<file path="config.mk">
export PLATFORM = asap7
export DESIGN_NAME = signed_arith_unit
export DESIGN_NICKNAME = d
export VERILOG_FILES = /design/src/rtl/calc_pkg.sv /design/src/rtl/sm_multiplier.sv /design/src/rtl/signed_arith_unit.sv
export SDC_FILE = /design/constraint.sdc
export NUM_CORES = 1
export LEC_CHECK = 0
export ABC_CLOCK_PERIOD_IN_PS = 710
export BUFFER_PORTS_ARGS = -buffer_cell BUFx2_ASAP7_75t_R
export CAP_MARGIN = 20
export CORE_ASPECT_RATIO = 0.8
export CORE_MARGIN = 1.2
export CORE_UTILIZATION = 30
export CORNER = TC
export CTS_BUF_LIST = BUFx16f_ASAP7_75t_R
export CTS_CLUSTER_SIZE = 28
export DETAILED_ROUTE_END_ITERATION = 8
export PLACE_DENSITY = 0.52
export SYNTH_ARGS = -nofsm -noshare
export SYNTH_HDL_FRONTEND = slang
export SYNTH_SLANG_ARGS = --single-unit
</file>
<file path="constraint.sdc">
# times in ps, capacitances in fF
create_clock -name clk -period 710 [get_ports clk]
set_input_delay 35.5 -clock clk [delete_from_list [all_inputs] [get_ports clk]]
set_output_delay 35.5 -clock clk [all_outputs]
set_load 2 [all_outputs]
</file>
<file path="src/rtl/calc_pkg.sv">
// Shared definitions for the keypad calculator arithmetic core.
// Number format: bit WIDTH-1 is the sign (1 = negative), bits MAG_W-1:0 the magnitude.
// Contents: word/magnitude widths, multiplier iteration count, multiplier state
// enum and sign-magnitude pack/unpack helpers.
package calc_pkg;

    localparam int unsigned WIDTH      = 16;
    localparam int unsigned MAG_W      = WIDTH - 1;
    localparam int unsigned MUL_CYCLES = MAG_W;
    localparam int unsigned MUL_CNT_W  = $clog2(MUL_CYCLES);

    typedef enum logic [1:0] {
        MulIdle,
        MulBusy,
        MulDone
    } mul_state_e;

    function automatic logic sm_sign(input logic [WIDTH-1:0] v);
        return v[WIDTH-1];
    endfunction

    function automatic logic [MAG_W-1:0] sm_mag(input logic [WIDTH-1:0] v);
        return v[MAG_W-1:0];
    endfunction

    // Builds a word and forces the sign to 0 on a zero magnitude, so -0 never leaves the core.
    function automatic logic [WIDTH-1:0] sm_pack(input logic s, input logic [MAG_W-1:0] m);
        return {s & (|m), m};
    endfunction

endpackage

</file>
<file path="src/rtl/sm_multiplier.sv">
// Iterative sign-magnitude multiplier, one multiplier bit per cycle.
// Ports:
//   clk, nRST     - clock, asynchronous active-low reset
//   in1, in2      - sign-magnitude operands, latched when start is accepted in IDLE
//   start         - launch request, ignored unless IDLE
//   product       - registered result, holds until the next completed multiply
//   finish        - one-cycle pulse in the DONE state
// Product magnitude is (m1 * m2) mod 2^MAG_W; overflow wraps without a flag.
module sm_multiplier
    import calc_pkg::*;
(
    input  logic             clk,
    input  logic             nRST,
    input  logic [WIDTH-1:0] in1,
    input  logic [WIDTH-1:0] in2,
    input  logic             start,
    output logic [WIDTH-1:0] product,
    output logic             finish
);

    localparam logic [MUL_CNT_W-1:0] LastIter = MUL_CNT_W'(MUL_CYCLES - 1);

    mul_state_e           state_q, state_d;
    logic [MUL_CNT_W-1:0] cnt_q, cnt_d;
    logic [MAG_W-1:0]     mcand_q, mcand_d;
    logic [MAG_W-1:0]     mplier_q, mplier_d;
    logic [MAG_W-1:0]     acc_q, acc_d;
    logic                 sign_q, sign_d;
    logic [WIDTH-1:0]     out_q, out_d;
    logic [MAG_W-1:0]     acc_step;

    always_comb begin
        state_d  = state_q;
        cnt_d    = cnt_q;
        mcand_d  = mcand_q;
        mplier_d = mplier_q;
        acc_d    = acc_q;
        sign_d   = sign_q;
        out_d    = out_q;
        acc_step = acc_q + (mplier_q[0] ? mcand_q : '0);

        unique case (state_q)
            MulIdle: begin
                if (start) begin
                    state_d  = MulBusy;
                    cnt_d    = '0;
                    mcand_d  = sm_mag(in1);
                    mplier_d = sm_mag(in2);
                    acc_d    = '0;
                    sign_d   = sm_sign(in1) ^ sm_sign(in2);
                end
            end
            MulBusy: begin
                // Bits shifted past the top of mcand only affect product bits >= MAG_W.
                acc_d    = acc_step;
                mcand_d  = mcand_q << 1;
                mplier_d = mplier_q >> 1;
                cnt_d    = cnt_q + 1'b1;
                if (cnt_q == LastIter) begin
                    state_d = MulDone;
                    out_d   = sm_pack(sign_q, acc_step);
                end
            end
            MulDone: begin
                state_d = MulIdle;
            end
            default: begin
                state_d = MulIdle;
            end
        endcase
    end

    always_ff @(posedge clk or negedge nRST) begin
        if (!nRST) begin
            state_q  <= MulIdle;
            cnt_q    <= '0;
            mcand_q  <= '0;
            mplier_q <= '0;
            acc_q    <= '0;
            sign_q   <= 1'b0;
            out_q    <= '0;
        end else begin
            state_q  <= state_d;
            cnt_q    <= cnt_d;
            mcand_q  <= mcand_d;
            mplier_q <= mplier_d;
            acc_q    <= acc_d;
            sign_q   <= sign_d;
            out_q    <= out_d;
        end
    end

    assign product = out_q;
    assign finish  = (state_q == MulDone);

endmodule

</file>
<file path="src/rtl/signed_arith_unit.sv">
// Sign-magnitude arithmetic core for the keypad calculator.
// Ports:
//   clk, nRST                       - clock, asynchronous active-low reset
//   add_in1, add_in2, add_sub       - adder operands; add_sub = 1 computes in1 - in2
//   add_start / add_out / add_finish - one-cycle add/sub, result and pulse the next cycle
//   mul_in1, mul_in2                - multiplier operands
//   mul_start / mul_out / mul_finish - iterative multiply, result and pulse 16 cycles later
// The two units are fully independent and may run concurrently.
module signed_arith_unit
    import calc_pkg::*;
(
    input  logic             clk,
    input  logic             nRST,
    input  logic [WIDTH-1:0] add_in1,
    input  logic [WIDTH-1:0] add_in2,
    input  logic             add_sub,
    input  logic             add_start,
    output logic [WIDTH-1:0] add_out,
    output logic             add_finish,
    input  logic [WIDTH-1:0] mul_in1,
    input  logic [WIDTH-1:0] mul_in2,
    input  logic             mul_start,
    output logic [WIDTH-1:0] mul_out,
    output logic             mul_finish
);

    logic             s1, s2;
    logic [MAG_W-1:0] m1, m2;
    logic             sum_sign;
    logic [MAG_W-1:0] sum_mag;
    logic [WIDTH-1:0] add_out_q;
    logic             add_finish_q;

    // Subtraction is addition with the second sign flipped. A -0 input needs no special
    // handling: it either lands in the magnitude-compare path or yields a zero that
    // sm_pack normalises.
    always_comb begin
        s1 = sm_sign(add_in1);
        m1 = sm_mag(add_in1);
        s2 = sm_sign(add_in2) ^ add_sub;
        m2 = sm_mag(add_in2);
        if (s1 == s2) begin
            sum_mag  = m1 + m2;
            sum_sign = s1;
        end else if (m1 >= m2) begin
            sum_mag  = m1 - m2;
            sum_sign = s1;
        end else begin
            sum_mag  = m2 - m1;
            sum_sign = s2;
        end
    end

    always_ff @(posedge clk or negedge nRST) begin
        if (!nRST) begin
            add_out_q    <= '0;
            add_finish_q <= 1'b0;
        end else begin
            add_finish_q <= add_start;
            if (add_start) begin
                add_out_q <= sm_pack(sum_sign, sum_mag);
            end
        end
    end

    assign add_out    = add_out_q;
    assign add_finish = add_finish_q;

    sm_multiplier u_mul (
        .clk     (clk),
        .nRST    (nRST),
        .in1     (mul_in1),
        .in2     (mul_in2),
        .start   (mul_start),
        .product (mul_out),
        .finish  (mul_finish)
    );

endmodule

</file>
==> impl_metrics.tcl, run 1 <==
set metrics [dict create \
    num_rows 61 \
    crit_chain "OR3x1 -> OA21x2 -> OAI22x1 -> FAx1 -> OA21x2 -> OA222x2 -> OA211x2 -> AO21x1 -> AO32x1 -> OA211x2 -> OR4x1 -> AND4x1 -> XNOR2x2 -> AO31x2 -> OAI21x1" \
    portBuffers 102 \
    worstSkewPairLatency_ps 51 \
    syn_area_um2 106 \
    synth_area_leaders "DFFASRHQNx1 (30%), AO21x1 (5.3%), NAND2x1 (5.1%)" \
    cts.sinks 85 \
    hold_path_class "input pin to async pin" \
    yosysSeqAreaShare 0.304 \
    ys_ff_latch 85 \
    crit_slowest_cell "DFFASRHQNx1" \
    finalHoldViolCount 0 \
    ant_nets 0 \
    finalSetupTns_ps 0 \
    regArea_um2 32.2 \
    path_class "flop to flop" \
    fmax_mhz 1720 \
    p_per_area_nw_per_um2 8810 \
    critPathMaxFanout 5 \
    n_antenna_cell 0 \
    post-dp-hpwl_mm 1.78 \
    finalWirelength_mm 2.29 \
    ir_worst_vdd_mv 3.19 \
    synth_top_area_cell "DFFASRHQNx1" \
    finClkSkew_ps 6.08 \
    yosys-top-cells-count "DFFASRHQNx1 (85), INVx1 (76), AO21x1 (64), NAND2x1 (62), BUFx2 (50)" \
    crit_buf_inv 0 \
    gp_congestion 0.558 \
    coreArea_um2 345 \
    endpoint_kind "flop" \
    grt_util_all_layers 0.0608 \
    dieArea_um2 450 \
    slowest_delay_ps 73 \
    worst_pin_slew_ps 212 \
    cts_setup_buffers 0 \
    hold-worst-slack_ps 15.0 \
    synthArstFlopShare 1.00 \
    outcome "finished clean" \
    drive_gt1_frac 0.396 \
    dr.pass1.iters 4 \
    min_period_ps 582 \
    drt_iter0_markers 179 \
    fillers 1736 \
    gr-total-overflow 0 \
    post_dp_cell_area_um2 116 \
    grt_first_pass_wirelength_mm 3.54 \
    crit_family "compound AO/OA/AOI/OAI gates" \
    cts_resized 0 \
    synth.most_common_cell "DFFASRHQNx1" \
    yosys_warnings 1 \
    fin_area_um2 120 \
    arrival_ps 607 \
    die_h_um 19.2 \
    grt_max_degree 57 \
    nets 1022 \
    cts_buffers 9 \
    cts.clk_slew.worst_paths_ps 12 \
    post-route-period-util 0.820 \
    netlist_instances 803 \
    rsz0062_at_grt "no" \
    synth.top_cell.area_share 0.304 \
    synth.distinct_cells 46 \
    io_pins 103 \
    num_vias 7648 \
    areaGrowthSynthToFinish_pct 13.3 \
    cts_tree "built" \
    grt_pass1_vias 6781 \
    die_w_um 23.4 \
    syn_avg_cell_area_um2 0.132 \
    ys.flop_type "DFFASRHQNx1" \
    required_ps 735 \
    start_util 0.307 \
    wire_per_inst_um 2.13 \
    setup_viol 0 \
    drv_slew 0 \
    clockRootBuffer "BUFx16f" \
    power_leakage_nw 80.0 \
    clockBufferDepth 2 \
    slew_headroom 0.337 \
    drc 0 \
    multi_input_area_um2 65.4 \
    vias_per_cell 7.13 \
    start_kind "flop" \
    cap_violations 0 \
    htreeDepth 3 \
]
routing by layer:
layer	routed length (um)	track usage	share of wire
M7	0	0	0
M6	0	0	0
M5	86	0.0188	0.038
M4	148	0.0147	0.065
M3	914	0.0960	0.40
M2	1140	0.171	0.50
cell type report:
class | instances | share of cell area
clock buffer | 9 | 0.0240
inverter | 78 | 0.0287
tap | 122 | 0.0296
sequential | 85 | 0.268
multi-input combinational | 580 | 0.545
tie | 85 | 0.0310
clock inverter | 6 | 0.00656
timing repair buffer | 108 | 0.0668
per-stage QoR:
stage	total power, mW	utilization	setup WS, ps	std cells
after floorplan	0.833	-	136	887
after global placement	0.906	0.337	136	1057
after detailed placement	0.909	0.337	129	1057
after CTS	1.07	0.348	127	1072
after global routing	1.11	0.348	108	1073
final	1.06	0.348	128	1073
cells by family after synthesis:
logic type               share of synthesized area
buffers and inverters                       0.0782
AO/OA/AOI/OAI                                0.279
flip-flops                                   0.304
adder cells (fa/ha/maj)                     0.0537
AND/OR/NAND/NOR                              0.202
XOR/XNOR                                    0.0827
other                                     0.000413
layout by cell type (no fill, tap or decap), drive strengths merged, types with 2 or more instances in the layout:
| cell | Yosys | final |
|---|---|---|
| OR4 | 4 | 4 |
| AO31 | 4 | 4 |
| AO22 | 5 | 5 |
| AO32 | 6 | 6 |
| AND5 | 3 | 3 |
| AOI21 | 34 | 34 |
| AO21 | 64 | 64 |
| FA | 6 | 6 |
| NAND2 | 62 | 62 |
| XOR2 | 20 | 20 |
| AO211 | 2 | 2 |
| OR5 | 3 | 3 |
| AO221 | 6 | 6 |
| OA22 | 3 | 3 |
| DFFASRHQN | 85 | 85 |
| OAI21 | 17 | 17 |
| AND2 | 34 | 34 |
| OA211 | 41 | 41 |
| NOR3 | 3 | 3 |
| AND3 | 12 | 12 |
| OR2 | 32 | 32 |
| OAI22 | 17 | 17 |
| MAJ | 34 | 34 |
| OA31 | 10 | 10 |
| INV | 78 | 83 |
| AND4 | 6 | 6 |
| OA21 | 39 | 39 |
| TIEHI | 1 | 85 |
| XNOR2 | 34 | 34 |
| BUF | 59 | 117 |
| OR3 | 29 | 29 |
| NOR2 | 47 | 47 |
state kept, by name, indices dropped and copies added, names as in the netlist:
signal,flops
add_out,16
u_mul.product,16
u_mul.acc_q,15
u_mul.mcand_q,15
u_mul.mplier_q,15
u_mul.cnt_q,4
u_mul.state_q,2
add_finish,1
u_mul.sign_q,1
path summary, 6_finish.rpt:
path                       slack [ps]                          start                             end  depth (start not counted)
max                               128   u_mul.mcand_q[0]$_DFFE_PN0P_   u_mul.product[15]$_DFFE_PN0P_                         15
min                                15                           nRST    u_mul.product[2]$_DFFE_PN0P_                          2
max reg2reg                       128   u_mul.mcand_q[0]$_DFFE_PN0P_   u_mul.product[15]$_DFFE_PN0P_                         15
min reg2reg                        57  u_mul.mplier_q[6]$_DFFE_PN0P_   u_mul.mplier_q[6]$_DFFE_PN0P_                          1
max in group asynchronous         569                           nRST   u_mul.mcand_q[14]$_DFFE_PN0P_                          3
min in group clk                   25                    mul_in2[14]  u_mul.mplier_q[14]$_DFFE_PN0P_                          3
power by group:
| group | switching [mW] | internal, mW |
|---|---|---|
| registers | 0.0806 | 0.230 |
| logic | 0.289 | 0.303 |
| clock network | 0.0639 | 0.0916 |
what timing repair did:
action / 4_1_cts / 5_1_grt
hold buffers: 0 / 1
hold endpoints to repair: 0 / 1
setup endpoints to repair: 0 / 0
No activity file was read; power rests on OpenSTA's default activity.
==> run 2, diff against run 1 <==
Settings changed: ABC_CLOCK_PERIOD_IN_PS 710 to 600.
Clock period 710 ps to 600 ps, I/O delays scaled along.
==> impl_metrics.tcl, run 2 (same netlist as run 1, synthesis figures left out) <==
set metrics [dict create \
    start_util 0.307 \
    wire_per_inst_um 2.16 \
    worstSkewPairLatency_ps 49 \
    areaGrowthSynthToFinish_pct 13.4 \
    crit_buf_inv 0 \
    slew_headroom 0.251 \
    fin_util 0.348 \
    finalSetupTns_ps 0 \
    setup_viol 0 \
    num_rows 61 \
    drive_gt1_frac 0.397 \
    drt_iter0_markers 270 \
    fmax_mhz 1750 \
    outcome "finished clean" \
    top_layer_used "M5" \
    start_kind "flop" \
    cts_resized 0 \
    crit_chain "OR3x1 -> OA21x2 -> OAI22x1 -> FAx1 -> OA21x2 -> OA222x2 -> OA211x2 -> AO21x1 -> AO32x1 -> OA211x2 -> OR4x1 -> AND4x1 -> XNOR2x2 -> AO31x2 -> OAI21x1" \
    min_period_ps 571 \
    clockRootBuffer "BUFx16f" \
    gp_congestion 0.564 \
    portBuffers 102 \
    clockBufferDepth 2 \
    cts_setup_buffers 0 \
    power_leakage_nw 80.1 \
    die_w_um 23.4 \
    io_pins 103 \
    worst_pin_slew_ps 240 \
    die_h_um 19.2 \
    dieArea_um2 450 \
    hold_path_class "input pin to async pin" \
    rsz0062_at_grt "no" \
    wl_m3_um 912 \
    crit_family "compound AO/OA/AOI/OAI gates" \
    drc 0 \
    drv_slew 0 \
    grt_util_all_layers 0.0621 \
    num_vias 7829 \
    rrSetupSlack_ps 29 \
    final_common_cell "BUFx2" \
    critPathMaxFanout 5 \
    cts.sinks 85 \
    path_class "flop to flop" \
    final_cell_mix "BUFx2 (102), DFFASRHQNx1 (85), TIEHIx1 (85), INVx1 (77), AO21x1 (64)" \
    grt_max_degree 47 \
    vias_per_cell 7.28 \
    nets 1024 \
    grt_first_pass_wirelength_mm 3.64 \
    finClkSkew_ps 4.34 \
    coreArea_um2 345 \
    required_ps 622 \
    cts-hold-fix-buffers 1 \
    htreeDepth 3 \
    grt_pass1_vias 6919 \
    arrival_ps 593 \
    crit_slowest_cell "DFFASRHQNx1" \
    r2r_end "u_mul.product[15]$_DFFE_PN0P_" \
    wl_m4_um 207 \
    finalWirelength_mm 2.33 \
    dr.pass1.iters 4 \
    ant_nets 0 \
    reg2regPathDepth 15 \
    cts_tree "built" \
    post-dp-hpwl_mm 1.80 \
    fillers 1738 \
    p_per_area_nw_per_um2 10400 \
    post-route-period-util 0.952 \
    finalHoldViolCount 0 \
    n_antenna_cell 0 \
    gr-total-overflow 0 \
    cts_buffers 9 \
    slowest_delay_ps 74 \
    cap_violations 0 \
    ir_worst_vdd_mv 3.36 \
    drt-m2-wl_mm 1.12 \
    cts.clk_slew.worst_paths_ps 13 \
    reg2reg_from "u_mul.mcand_q[0]$_DFFE_PN0P_" \
    endpoint_kind "flop" \
]
## run 2: area by class of cell
| type | count | area, um^2 | area share |
|---|---|---|---|
| multi-input cells | 580 | 65.4 | 0.544 |
| flip-flops and latches | 85 | 32.2 | 0.268 |
| repair buffers | 110 | 8.14 | 0.0677 |
| tie cells | 85 | 3.72 | 0.0309 |
| well taps | 122 | 3.56 | 0.0296 |
| inverters | 78 | 3.44 | 0.0286 |
| clock buffers | 9 | 2.89 | 0.0240 |
| clock inverters | 7 | 0.831 | 0.00691 |
## run 2: power by group
group / total (mW) / internal, mW / switching [mW]
clock network: 0.185 / 0.109 / 0.0763
logic: 0.704 / 0.359 / 0.344
registers: 0.366 / 0.272 / 0.0941
total: 1.26 / 0.740 / 0.515
## run 2: metrics by stage
step                      worst slack [ps]  total power [mW]  instance area (um^2)  hold WS (ps)  std cells
after detailed placement              34.2              1.08                   116          56.9       1059
after floorplan                       25.8             0.985                   110          8.84        887
final                                 28.8              1.26                   120          12.8       1076
after global routing                  14.3              1.31                   120          14.7       1076
after CTS                             29.4              1.26                   120          14.5       1076
after global placement                43.2              1.07                   116          56.5       1059
## run 2: how the worst max path moves through the flow
stage | from | endpoint | slack [ps] | depth (start not counted)
floorplan | u_mul.mplier_q[0]$_DFFE_PN0P_ | u_mul.product[15]$_DFFE_PN0P_ | 26 | 17
global placement | u_mul.mcand_q[0]$_DFFE_PN0P_ | u_mul.product[14]$_DFFE_PN0P_ | 43 | 15
detailed placement | u_mul.mcand_q[0]$_DFFE_PN0P_ | u_mul.product[14]$_DFFE_PN0P_ | 34 | 15
CTS | u_mul.mcand_q[0]$_DFFE_PN0P_ | u_mul.product[15]$_DFFE_PN0P_ | 29 | 15
global route | u_mul.mcand_q[0]$_DFFE_PN0P_ | u_mul.product[15]$_DFFE_PN0P_ | 14 | 15
finish | u_mul.mcand_q[0]$_DFFE_PN0P_ | u_mul.product[15]$_DFFE_PN0P_ | 29 | 15
## run 2: per-layer routing
metal,GRT usage,vias up
M1,-,2937
M2,0.173,4432
M3,0.0974,384
M4,0.0206,76
M5,0.0172,0
M6,0,0
M7,0,-
